--- src/rtl/dac_spi_tx.sv ---
// rtl/dac_spi_tx.sv - toggle-handshake responder serializing 12-bit codes as 16-bit SPI mode-0 DAC frames
`timescale 1ns/1ps

module dac_spi_tx #(
    parameter int         CLK_DIV = 2,
    parameter logic [3:0] CONFIG  = 4'b0011
) (
    input  logic        clk,
    input  logic        reset,
    input  logic        data_req,
    input  logic [11:0] data,
    output logic        data_ack,
    output logic        busy,
    output logic        cs_n,
    output logic        sclk,
    output logic        mosi
);

    localparam int               DIV_W    = $clog2(CLK_DIV) + 1;
    localparam logic [DIV_W-1:0] DIV_LAST = DIV_W'(CLK_DIV - 1);

    typedef enum logic [1:0] {
        S_IDLE,
        S_SHIFT,
        S_GAP
    } state_t;

    state_t           r_state;
    logic             r_req_q;
    logic             r_pending;
    logic [15:0]      r_frame;
    logic [3:0]       r_bit;
    logic [DIV_W-1:0] r_div;
    logic             r_cs_n;
    logic             r_sclk;
    logic             r_mosi;
    logic             r_ack;
    logic             r_busy;

    state_t           w_state_nxt;
    logic             w_pending_nxt;
    logic [15:0]      w_frame_nxt;
    logic [3:0]       w_bit_nxt;
    logic [DIV_W-1:0] w_div_nxt;
    logic             w_cs_n_nxt;
    logic             w_sclk_nxt;
    logic             w_mosi_nxt;
    logic             w_ack_nxt;
    logic             w_busy_nxt;
    logic             w_edge;
    logic             w_div_tc;
    logic             w_start;

    assign w_edge   = data_req ^ r_req_q;
    assign w_div_tc = (r_div == DIV_LAST);

    always_comb begin
        w_state_nxt   = r_state;
        w_frame_nxt   = r_frame;
        w_bit_nxt     = r_bit;
        w_div_nxt     = r_div;
        w_cs_n_nxt    = r_cs_n;
        w_sclk_nxt    = r_sclk;
        w_mosi_nxt    = r_mosi;
        w_ack_nxt     = 1'b0;
        w_busy_nxt    = r_busy;
        w_start       = 1'b0;
        w_pending_nxt = r_pending;

        case (r_state)
            S_IDLE: begin
                if (w_edge || r_pending) begin
                    w_start = 1'b1;
                end
            end
            S_SHIFT: begin
                if (w_div_tc) begin
                    w_div_nxt  = '0;
                    w_sclk_nxt = ~r_sclk;
                    // Falling sclk: advance to the next bit or close the frame.
                    if (r_sclk) begin
                        if (r_bit == 4'd0) begin
                            w_cs_n_nxt  = 1'b1;
                            w_mosi_nxt  = 1'b0;
                            w_ack_nxt   = 1'b1;
                            w_state_nxt = S_GAP;
                        end else begin
                            w_bit_nxt  = r_bit - 4'd1;
                            w_mosi_nxt = r_frame[r_bit - 4'd1];
                        end
                    end
                end else begin
                    w_div_nxt = r_div + DIV_W'(1);
                end
            end
            S_GAP: begin
                if (w_div_tc) begin
                    w_div_nxt = '0;
                    if (w_edge || r_pending) begin
                        w_start = 1'b1;
                    end else begin
                        w_state_nxt = S_IDLE;
                        w_busy_nxt  = 1'b0;
                    end
                end else begin
                    w_div_nxt = r_div + DIV_W'(1);
                end
            end
            default: begin
                w_state_nxt = S_IDLE;
            end
        endcase

        // A start consumes the current edge and any collapsed pending request.
        if (w_start) begin
            w_frame_nxt   = {CONFIG, data};
            w_cs_n_nxt    = 1'b0;
            w_sclk_nxt    = 1'b0;
            w_mosi_nxt    = CONFIG[3];
            w_bit_nxt     = 4'd15;
            w_div_nxt     = '0;
            w_busy_nxt    = 1'b1;
            w_state_nxt   = S_SHIFT;
            w_pending_nxt = 1'b0;
        end else if (w_edge && (r_state != S_IDLE)) begin
            w_pending_nxt = 1'b1;
        end
    end

    always_ff @(posedge clk or posedge reset) begin
        if (reset) begin
            r_state   <= S_IDLE;
            r_req_q   <= 1'b0;
            r_pending <= 1'b0;
            r_frame   <= '0;
            r_bit     <= '0;
            r_div     <= '0;
            r_cs_n    <= 1'b1;
            r_sclk    <= 1'b0;
            r_mosi    <= 1'b0;
            r_ack     <= 1'b0;
            r_busy    <= 1'b0;
        end else begin
            r_state   <= w_state_nxt;
            r_req_q   <= data_req;
            r_pending <= w_pending_nxt;
            r_frame   <= w_frame_nxt;
            r_bit     <= w_bit_nxt;
            r_div     <= w_div_nxt;
            r_cs_n    <= w_cs_n_nxt;
            r_sclk    <= w_sclk_nxt;
            r_mosi    <= w_mosi_nxt;
            r_ack     <= w_ack_nxt;
            r_busy    <= w_busy_nxt;
        end
    end

    assign data_ack = r_ack;
    assign busy     = r_busy;
    assign cs_n     = r_cs_n;
    assign sclk     = r_sclk;
    assign mosi     = r_mosi;

endmodule
--- config.mk ---
export PLATFORM = ihp-sg13g2
export DESIGN_NAME = dac_spi_tx
export DESIGN_NICKNAME = d
export VERILOG_FILES = /design/src/rtl/dac_spi_tx.sv
export SDC_FILE = /design/constraint.sdc
export NUM_CORES = 1
export LEC_CHECK = 0
export BUFFER_PORTS_ARGS = -buffer_cell sg13g2_buf_2
export CELL_PAD_IN_SITES_DETAIL_PLACEMENT = 1
export CELL_PAD_IN_SITES_GLOBAL_PLACEMENT = 1
export CORE_UTILIZATION = 30
export CTS_BUF_LIST = sg13g2_buf_8
export DETAILED_ROUTE_END_ITERATION = 16
export GPL_ROUTABILITY_DRIVEN = 0
export PLACE_DENSITY_LB_ADDON = 0.1
export SYNTH_ARGS = -nofsm -noshare
export SYNTH_HDL_FRONTEND = slang
export SYNTH_SLANG_ARGS = --single-unit
--- constraint.sdc ---
create_clock -name clk -period 1.77 [get_ports clk]
set_clock_uncertainty 0.2 [all_clocks]
set_input_delay 0.0885 -clock clk [delete_from_list [all_inputs] [get_ports clk]]
set_output_delay 0.0885 -clock clk [all_outputs]
set_load 0.1 [all_outputs]
# Word level (Yosys, flattened, before mapping)
# Cells that the tools add are included.
[totals] regBits=28 input_bits=15
[classes] add_sub_neg=2 order_cmp=1 eq_ne=11 mux=43 n_bitwise=2 n_reduce_logical=19
[op_table] cell="two-way mux 1 bit" n=26
[op_table] cell="two-way mux 4 bit" n=5
[op_table] cell="two-way mux 2 bit" n=9
[op_table] cell="nonzero test 2 bit" n=8
[op_table] cell="inequality test 3 bit (second input constant)" n=5
[op_table] cell="AND reduction 4 bit" n=2
[op_table] cell="inequality test 2 bit (second input constant)" n=3
[op_table] cell="one-hot mux 2 bit (3 select lines)" n=1
[op_table] cell="AND reduction 3 bit" n=2
[op_table] cell="AND reduction 6 bit" n=1
[op_table] cell="< comparator 4 x 5 -> 1 bit (second input constant)" n=1
[op_table] cell="binary-select mux 1 bit (select 4 bit)" n=1
[op_table] cell="== test 2 x 1 -> 1 bit (second input constant)" n=2
[op_table] cell="logical NOT 4 bit" n=1
[op_table] cell="subtractor 4 x 1 -> 4 bit (second input constant)" n=1
[op_table] cell="adder 2 x 1 -> 2 bit (second input constant)" n=1
[op_table] cell="== test 2 bit (second input constant)" n=1
[op_table] cell="logical NOT 2 bit" n=1
[op_table] cell="one-hot mux 1 bit (2 select lines)" n=1
[op_table] cell="AND reduction 2 bit" n=1
[op_table] cell="OR reduction 2 bit" n=1
[op_table] cell="logical AND 1 bit" n=1
[op_table] cell="logical OR 1 bit" n=1
[op_table] cell="inverter 1 bit" n=1
[op_table] cell="XOR 1 bit" n=1

# Depth between registers and ports, before layout
# Gate-level depths: netlist of run 1.
[logic_depth] word_depth=8 ltp_mapped=6 mapped_depth_nobuf=5

# Worst setup path after synthesis of run 1
# Ideal clock, no wire load.
[synth_timing] kind="reg2reg" start="reg r_sclk, in the netlist sclk" end="reg r_bit[2]" setup_ps=121 arrival_time_ps=1270 t_required_ps=1449 setup_slack_ps=179 path_stages_with_launch=5 path_buffers=0 synth_period_minus_slack_ps=1591 path_cell_list="dfrbpq_1 -> nand4_1 -> nor3_2 -> mux2_2 -> nand2b_1"
[synth_via] elab_chain_cells=2
[synth_lines] element="start, declared" line="35" rtl="logic r_sclk;"
[synth_lines] element="start signal, assigned" line="151" rtl="r_sclk <= w_sclk_nxt;"
[synth_lines] element="nonzero test 2 bit (no line)"
[synth_lines] element="AND reduction 4 bit (no line)"
[synth_lines] element="end signal, assigned" line="148" rtl="r_bit <= w_bit_nxt;"
[synth_lines] element="end, declared" line="32" rtl="logic [3:0] r_bit;"
# No other way between the ends.
# A chain may end at the register's enable or synchronous reset.

# Final worst setup path of run 1
[layout_timing] start="in data_req" end="reg, netlist name r_frame[12]"
[layout_via] elab_chain_cells=5
[layout_lines] element="start, declared" line="10" rtl="input logic data_req,"
[layout_lines] element="XOR 1 bit (*)" line="54" rtl="assign w_edge = data_req ^ r_req_q;"
[layout_lines] element="logical OR 1 bit (*)" line="72, 99"
[layout_lines] element="two-way mux 1 bit (*)" line="72, 99"
[layout_lines] element="two-way mux 1 bit" line="97" rtl="if (w_div_tc) begin"
[layout_lines] element="one-hot mux 1 bit (2 select lines) (*)" line="70" rtl="case (r_state)"
# Mark *: on every way between the ends. The rest lies on a longest branch, timed or not.

==> results of run 1 <==
[power by group]
| group | switching (mW) | internal (mW) |
|---|---|---|
| combinational | 0.0205 | 0.0350 |
| clock | 0.151 | 0.209 |
| sequential | 0.00532 | 0.838 |
| total | 0.177 | 1.08 |
[worst paths after layout]
path	endpoint	slack [ns]
max	r_frame[12]	0.41
min	r_pending	0.03
max reg2reg	r_bit[1]	0.41
min reg2reg	r_div[1]	0.10
max in group asynchronous	r_frame[6]	0.94
min in group clk	r_div[1]	0.10
[final cells by class]
cell class	count	area share [%]
timing repair buffer	46	16.3
clock buffer	5	3.94
multi-input combinational	85	32.7
inverter	7	1.27
sequential	28	45.8
[state kept, by name (all words and copies together), names as in the netlist]
register,cells
r_frame,13
r_bit,4
r_div,2
r_state,2
busy,1
cs_n,1
data_ack,1
mosi,1
r_pending,1
r_req_q,1
sclk,1
[cell usage after synthesis (all sizes together)]
library cell / number / area (um2)
dfrbpq: 28 / 1370
a21oi: 7 / 63.5
mux2: 18 / 328
a221oi: 2 / 29.0
buf: 6 / 61.7
nand2: 7 / 50.8
nand3: 5 / 45.4
nor2: 3 / 21.8
and2: 1 / 9.07
nand2b: 8 / 72.6
and3: 1 / 12.7
inv: 7 / 38.1
nor2b: 8 / 76.2
nor4: 1 / 10.9
a21o: 2 / 25.4
a22oi: 2 / 21.7
xnor2: 2 / 29.0
nand4: 3 / 32.7
nor3: 3 / 41.7
o21ai: 12 / 109
[worst max-delay path: stages]
cell and delay (ns):
dlygate4sd3_1 0.36, buf_2 0.08, xnor2_1 0.10, nand2_1 0.08, nand2_1 0.05, buf_1 0.18
buf_1 0.16, nand2b_1 0.08
[cell families after synthesis]
family          count (synthesis)  synth area share [%]
mux                            18                  13.4
flops                          28                  56.0
simple gates                   40                  15.2
buf+inv                        13                  4.07
xor+xnor                        2                  1.18
compound gates                 25                  10.1
[layer usage]
layer | vias to the layer above | global-route usage, % | part of all wire, %
Metal2 | 450 | 11.0 | 55
Metal1 | 555 | - | -
Metal4 | 0 | 0 | 0.49
Metal5 | - | 0 | 0
Metal3 | 4 | 6.44 | 44
[through the flow]
step                hold slack (ns)  instances  utilization [%]
detailed placement         -0.00536        153             34.2
CTS                          0.0349        171             38.4
global placement           -0.00799        153             34.2
floorplan                   -0.0793        126                -
finish                       0.0326        171             38.4
global route                 0.0505        171             38.4
[repair_timing]
item                       CTS  global route
hold endpoints to repair    14             0
setup endpoints to repair    0             0
resized for setup            0             0
setup buffers                0             0
hold buffers                13             0
==> flow_summary.toml, run 1 <==
[outcome]
status = "completed"

[power]
p_leak_nw = 307
pwr_density_cell_nw_per_um2 = 420
peakVddDrop_v = 0.00382
power_mw = 1.26

[timing]
hold_viol = 0
max-slew-margin-rel_pct = 85.6
tns_ns = 0
final.setup.worst_slack_ns = 0.406
worst_pin_slew_ns = 0.362
timing.final.crit_share_pct = 77.1
setup_viol = 0
period_minus_slack_ns = 1.36
fmax_mhz = 733
slew_violations = 0
rsz0062_at_grt = "no"
drv_fanout = 0

[layout]
layout-drive-gt1-share_pct = 17.0
multi_input_area_um2 = 980
fill_cells = 534
finalNetCount = 188
final_cell_mix = "dfrbpq_1 (28), buf_2 (20), mux2_1 (17)"
stdcell_area_um2 = 3000
layout_commonest_cell = "dfrbpq_1"
area_delta_synth_final_pct = 22.2
seq_area_um2 = 1370
antenna_cells = 0

[critical_path]
r2r_start = "r_div[0]"
critPathMaxFanout = 7
crit_type = "in -> reg"
reg2reg_depth = 6
crit_path_start_kind = "input pin"
cp-end-kind = "register"
cp_data_arrival_time_ns = 1.19
startpoint = "data_req"
cp_data_required_time_ns = 1.59

[logic_synthesis]
ys_types = 25
ys_warn_count = 1
seq_area_frac_synth_pct = 56.0
syn-num-nets = 141
syn_inst = 126
synth_seq_cells = 28
syn_area_per_cell_um2 = 19.5
syn_area_um2 = 2450

[placement]
portBuffers = 19
placed_cell_area_um2 = 2670
pre_cts_slack_ns = 0.400
hpwl_mm = 3.31

[global_route]
grt_max_degree = 9
grt_antenna_before_repair = 0
grt-ovfl-total = 0
first_global_vias = 1166
grt_pass1_wl_mm = 7.26
track_usage_pct = 4.21

[cts]
clk_pin_slew_ns = 0.03
cts_root_buf = "buf_8"
clock_sinks = 28
cts_buffers = 5
cts.path.max_buffers = 2
htreeDepth = 2
worstSkewPairLatency_ns = 0.15
cts_tree = "built"

[routing]
first_pass_iters = 4
drt_iter0_drc = 39
wl_metal4_um = 21
avgRoutedWirePerCell_um = 25.0
viasPerCell = 5.90
dr_wl_metal3_mm = 1.90
drtAntennaViolNets = 0
vias = 1009
wl_metal2_mm = 2.36
drt-total-wl_mm = 4.28
drc = 0

[die]
taps = 0
die_w_um = 125
core_area_um2 = 7800
io_pins = 20
die_h_um = 125
die_area_um2 = 15700
start_util_pct = 31.4
rows = 23

[min_path]
hold_path.class = "in -> async"

[job]
drv_cap = 0
Power figures use the tool's default switching activity.
==> run 2, diff against run 1 <==
==> constraint.sdc (replaced) <==
create_clock -name clk -period 1.15 [get_ports clk]
set_clock_uncertainty 0.2 [all_clocks]
set_input_delay 0.0575 -clock clk [delete_from_list [all_inputs] [get_ports clk]]
set_output_delay 0.0575 -clock clk [all_outputs]
set_load 0.1 [all_outputs]
==> run 2 against run 1 <==
The flow now finishes with violations (negative setup slack). Sequential power up 54%. Core utilization up 5.4 points. Clock power up 58%. Cell area up 14%. Final cell count up 16%. Total power up 56%.
==> flow_summary.toml, run 2 (synthesis results as in run 1) <==
[outcome]
failed_checks = "negative setup slack"
status = "finished, violations left"

[timing]
max-slew-margin-rel_pct = 91.2
period_minus_slack_ns = 1.19
worst_pin_slew_ns = 0.221
final.setup.worst_slack_ns = -0.0402
tns_ns = -0.114
rsz0062_at_grt = "yes"
slew_violations = 0
drv_fanout = 0
setup_viol = 3
timing.final.crit_share_pct = 103
fmax_mhz = 840
hold_viol = 0

[die]
die_w_um = 125
io_pins = 20
start_util_pct = 31.4
die_area_um2 = 15700
die_h_um = 125
taps = 0
core_area_um2 = 7800
rows = 23

[power]
pwr_density_cell_nw_per_um2 = 575
p_int_mw = 1.68
p_sw_share_pct = 14.4
p_leak_nw = 285
power_mw = 1.97
netSwitchingPower_mw = 0.283
seq_power_share_pct = 66.1
clock_power_share_pct = 28.9
pwr-share-comb_pct = 4.9
peakVddDrop_v = 0.00500

[global_route]
grt_pass1_wl_mm = 7.81
globalRoutemetal2Util_pct = 11.8
metal4_usage_pct = 0
first_global_vias = 1237
grt-ovfl-total = 0
grt_use_metal3_pct = 6.85
track_usage_pct = 4.51
grt.busiest_layer = "Metal2"
grt_antenna_before_repair = 0
grt_max_degree = 9

[cts]
cts.path.max_buffers = 2
clk_pin_slew_ns = 0.03
worstSkewPairLatency_ns = 0.15
cts_tree = "built"
cts_buffers = 5
cts_root_buf = "buf_8"
clock_sinks = 28
htreeDepth = 2

[placement]
placed_cell_area_um2 = 2930
hpwl_mm = 3.67
portBuffers = 19

[routing]
drc = 0
viasPerCell = 5.68
wl_metal4_um = 7
wl_metal2_mm = 2.87
drt-total-wl_mm = 4.83
drtAntennaViolNets = 0
avgRoutedWirePerCell_um = 24.4
vias = 1124
first_pass_iters = 3
dr_wl_metal3_mm = 1.96
drt_iter0_drc = 41

[critical_path]
crit_chain = "buf_2 -> nand2b_1 -> buf_2 -> o21ai_1 -> o21ai_1 -> a21o_1 -> mux2_1"
r2r_start = "r_div[0]"
cp_data_required_time_ns = 0.97
crit_path_start_kind = "register"
path_buf_inv = 2
critPathMaxFanout = 2
cp-end-kind = "register"
slowest_stage = "dfrbpq_1"
crit_type = "reg -> reg"
cp_data_arrival_time_ns = 1.01
max_stage_delay_ns = 0.18
cp_top_family = "compound AO/OA/AOI/OAI gates"
startpoint = "r_div[0]"

[min_path]
hold_path.class = "in -> async"

[layout]
largest_registers = "r_frame: 13 flops, r_bit: 4 flops"
final_core_util_pct = 43.8
regMostFlops = "r_frame"
finalNetCount = 212
largest_register_ffs = 13
layout-drive-gt1-share_pct = 30.3
antenna_cells = 0
layout_commonest_cell = "buf_2"
final_cell_mix = "buf_2 (29), dfrbpq_1 (25), buf_1 (18)"
stdcell_area_um2 = 3420
area_delta_synth_final_pct = 39.5

[job]
drv_cap = 0
==> run 2: worst reg2reg max path: cells and delay by family, from the launching register on <==
family | cells | stage delay [ns]
AOI/OAI and AO/OA | 3 | 0.31
muxes | 1 | 0.11
DFF | 1 | 0.18
and+or+nand+nor | 1 | 0.08
buffers and inverters | 2 | 0.17
==> run 2: metal layers <==
| layer | part of all wire [%] | vias up |
|---|---|---|
| Metal1 | - | 606 |
| Metal4 | 0.14 | 0 |
| Metal5 | 0 | - |
| Metal2 | 59 | 512 |
| Metal3 | 41 | 6 |
==> run 2: final timing paths <==
path / endpoint / slack, ns / cells past startpoint
worst max register to register: sclk / -0.04 / 7
worst min-delay path: r_frame[9] / 0.07 / 2
worst max-delay path: sclk / -0.04 / 7
min in group clk: cs_n / 0.09 / 2
max in group asynchronous: r_frame[11] / 0.39 / 3
worst min register to register: cs_n / 0.09 / 2
==> run 2: through the flow <==
stage | setup WS (ns) | cells | hold slack [ns]
2_1_floorplan | -0.217 | 126 | -0.110
3_3_place_gp | -0.0210 | 173 | -0.0393
3_5_place_dp | -0.0551 | 173 | -0.0387
4_1_cts | -0.0477 | 199 | 0.0653
5_1_grt | -0.124 | 198 | 0.0837
6_report | -0.0402 | 198 | 0.0689
==> run 2: final cells by class <==
| cell class | count | area [um2] |
|---|---|---|
| repair buffers | 70 | 838 |
| clock inverters | 3 | 16.3 |
| multi-input cells | 85 | 1030 |
| inverters | 7 | 39.9 |
| flip-flops and latches | 28 | 1380 |
| fillers | 517 | 4380 |
| clock buffers | 5 | 118 |
==> run 2: power groups by stage <==
stage	sequential, mW	clock (mW)	combinational [mW]
finish	1.30	0.569	0.0972
floorplan	1.31	0	0.0281
detailed placement	1.31	0	0.0670
global route	1.30	0.626	0.105
CTS	1.30	0.586	0.0981
global placement	1.31	0	0.0647
==> run 2: what timing repair did <==
item,4_1_cts,5_1_grt
hold endpoints to repair,14,0
gates cloned,0,0
hold buffers,14,0
pin swaps,4,11
gates resized for setup,5,17
setup buffers,4,3
endpoints found under the setup margin,19,20
==> run 3, diff against run 2 <==
--- a/config.mk
+++ b/config.mk
@@ -13,6 +13,8 @@
 export DETAILED_ROUTE_END_ITERATION = 16
 export GPL_ROUTABILITY_DRIVEN = 0
 export PLACE_DENSITY_LB_ADDON = 0.1
+export SETUP_SLACK_MARGIN = 0.4
+export SKIP_CTS_REPAIR_TIMING = 1
 export SYNTH_ARGS = -nofsm -noshare
 export SYNTH_HDL_FRONTEND = slang
 export SYNTH_SLANG_ARGS = --single-unit
==> run 3 against run 2 <==
The flow finishes with violations (negative hold slack, negative setup slack). Flip-flop and latch count did not move. Clock power barely moved. Non-clock buffer count fell by 5. Total power fell by 1.7%. Routed wire length fell by 2.4%. Core utilization fell by 1.1 points. Combinational power fell by 32%. Cell area fell by 2.5%. Critical endpoint is now r_bit[2].
==> flow_summary.toml, run 3 (synthesis results as in run 1) <==
[outcome]
status = "finished, violations left"
failed_checks = "negative hold slack, negative setup slack"

[critical_path]
max_stage_delay_ns = 0.20
reg2reg_depth = 6
cp_data_required_time_ns = 0.98
cp_data_arrival_time_ns = 1.05
critPathMaxFanout = 2
cp-end-kind = "register"
crit_chain = "nor2b_2 -> nand4_1 -> buf_1 -> nor3_2 -> mux2_2 -> nand2b_1"
crit_path_start_kind = "register"
slowest_stage = "mux2_2"
crit_type = "reg -> reg"

[min_path]
whs_path_depth = 2
hold_path.class = "in -> reg"

[die]
start_util_pct = 31.4
taps = 0
die_w_um = 125
die_area_um2 = 15700
rows = 23
io_pins = 20
die_h_um = 125
core_area_um2 = 7800

[cts]
clock_sinks = 28
cts.path.max_buffers = 2
cts_root_buf = "buf_8"
clk_pin_slew_ns = 0.03
cts_tree = "built"
cts_buffers = 5
worstSkewPairLatency_ns = 0.15
htreeDepth = 2

[timing]
setup_viol = 4
worst_pin_slew_ns = 0.236
fmax_mhz = 816
timing.final.crit_share_pct = 107
rsz0062_at_grt = "yes"
period_minus_slack_ns = 1.23
max-slew-margin-rel_pct = 90.6
drv_fanout = 0
slew_violations = 0
final.setup.worst_slack_ns = -0.0759
whs_ns = -0.0962
hold_viol = 15

[global_route]
first_global_vias = 1152
grt-ovfl-total = 0
grt_pass1_wl_mm = 7.52
grt_max_degree = 9
globalRoutemetal2Util_pct = 11.1
grt.busiest_layer = "Metal2"
grt_use_metal3_pct = 6.65
metal4_usage_pct = 0.212
grt_antenna_before_repair = 0
track_usage_pct = 4.35

[routing]
avgRoutedWirePerCell_um = 24.6
viasPerCell = 5.74
drt_iter0_drc = 29
first_pass_iters = 4
drtAntennaViolNets = 0
drc = 0
vias = 1102
drt-total-wl_mm = 4.72

[placement]
hpwl_mm = 3.57
portBuffers = 19
pre_cts_slack_ns = -0.103

[layout]
regMostFlops = "r_frame"
largest_registers = "r_frame: 13 flops, r_bit: 4 flops"
layout_commonest_cell = "buf_1"
layout-drive-gt1-share_pct = 35.4
finalNetCount = 207
fill_cells = 529
antenna_cells = 0
largest_register_ffs = 13
area_delta_synth_final_pct = 36.0
final_cell_mix = "buf_1 (26), buf_2 (25), dfrbpq_1 (19)"

[power]
p_leak_nw = 289
pwr_density_cell_nw_per_um2 = 580
peakVddDrop_v = 0.00302

[job]
drv_cap = 0
run 3: cell types whose count changed in the layout (fill, tap and decap cells not counted), sizes merged:
| cell | previous run | this run |
|---|---|---|
| buf | 61 | 69 |
| inv | 10 | 9 |
| dlygate4sd3 | 14 | 1 |
run 3: routing by layer:
metal   routed length, um  vias to the layer above
Metal5                  2                        -
Metal4                 95                        2
Metal1                  -                      595
Metal3               1910                       12
Metal2               2710                      493
run 3: area by class of cell:
class	count	area (um2)	share of cell area (%)
flip-flops and latches	28	1390	41.6
multi-input cells	85	1030	30.9
repair buffers	65	742	22.3
clock buffers	5	118	3.54
inverters	7	43.5	1.31
clock inverters	2	10.9	0.327
run 3: metrics by stage:
| step | instances | power, mW | setup TNS [ns] | util, % | area [um2] |
|---|---|---|---|---|---|
| finish | 192 | 1.93 | -0.174 | 42.7 | 3330 |
| global route | 192 | 1.99 | -1.10 | 42.7 | 3330 |
| global placement | 170 | 1.37 | -0.102 | 36.5 | 2850 |
| CTS | 177 | 1.94 | -0.534 | 38.2 | 2980 |
| floorplan | 126 | 1.34 | -0.590 | - | 2540 |
| detailed placement | 170 | 1.37 | -0.307 | 36.5 | 2850 |
run 3: where the power goes:
part | internal [mW] | switching (mW)
registers | 1.29 | 0.00826
clock network | 0.327 | 0.239
logic | 0.0357 | 0.0306
run 3: worst paths after layout:
kind | to | startpoint | slack (ns)
min in group asynchronous | r_req_q | reset | -0.04
max in group asynchronous | data_ack | reset | 0.48
worst min-delay path | r_frame[7] | data[7] | -0.1
worst min register to register | r_frame[12] | r_frame[12] | 0.10
worst max-delay path | r_bit[2] | r_div[0] | -0.08
worst max register to register | r_bit[2] | r_div[0] | -0.08
run 3: critical path, delay by kind of cell (launching register included):
kind / cells / cell delay, ns
buffers and inverters: 1 / 0.11
flip-flops: 1 / 0.18
multiplexers: 1 / 0.20
AND/OR/NAND/NOR: 4 / 0.42
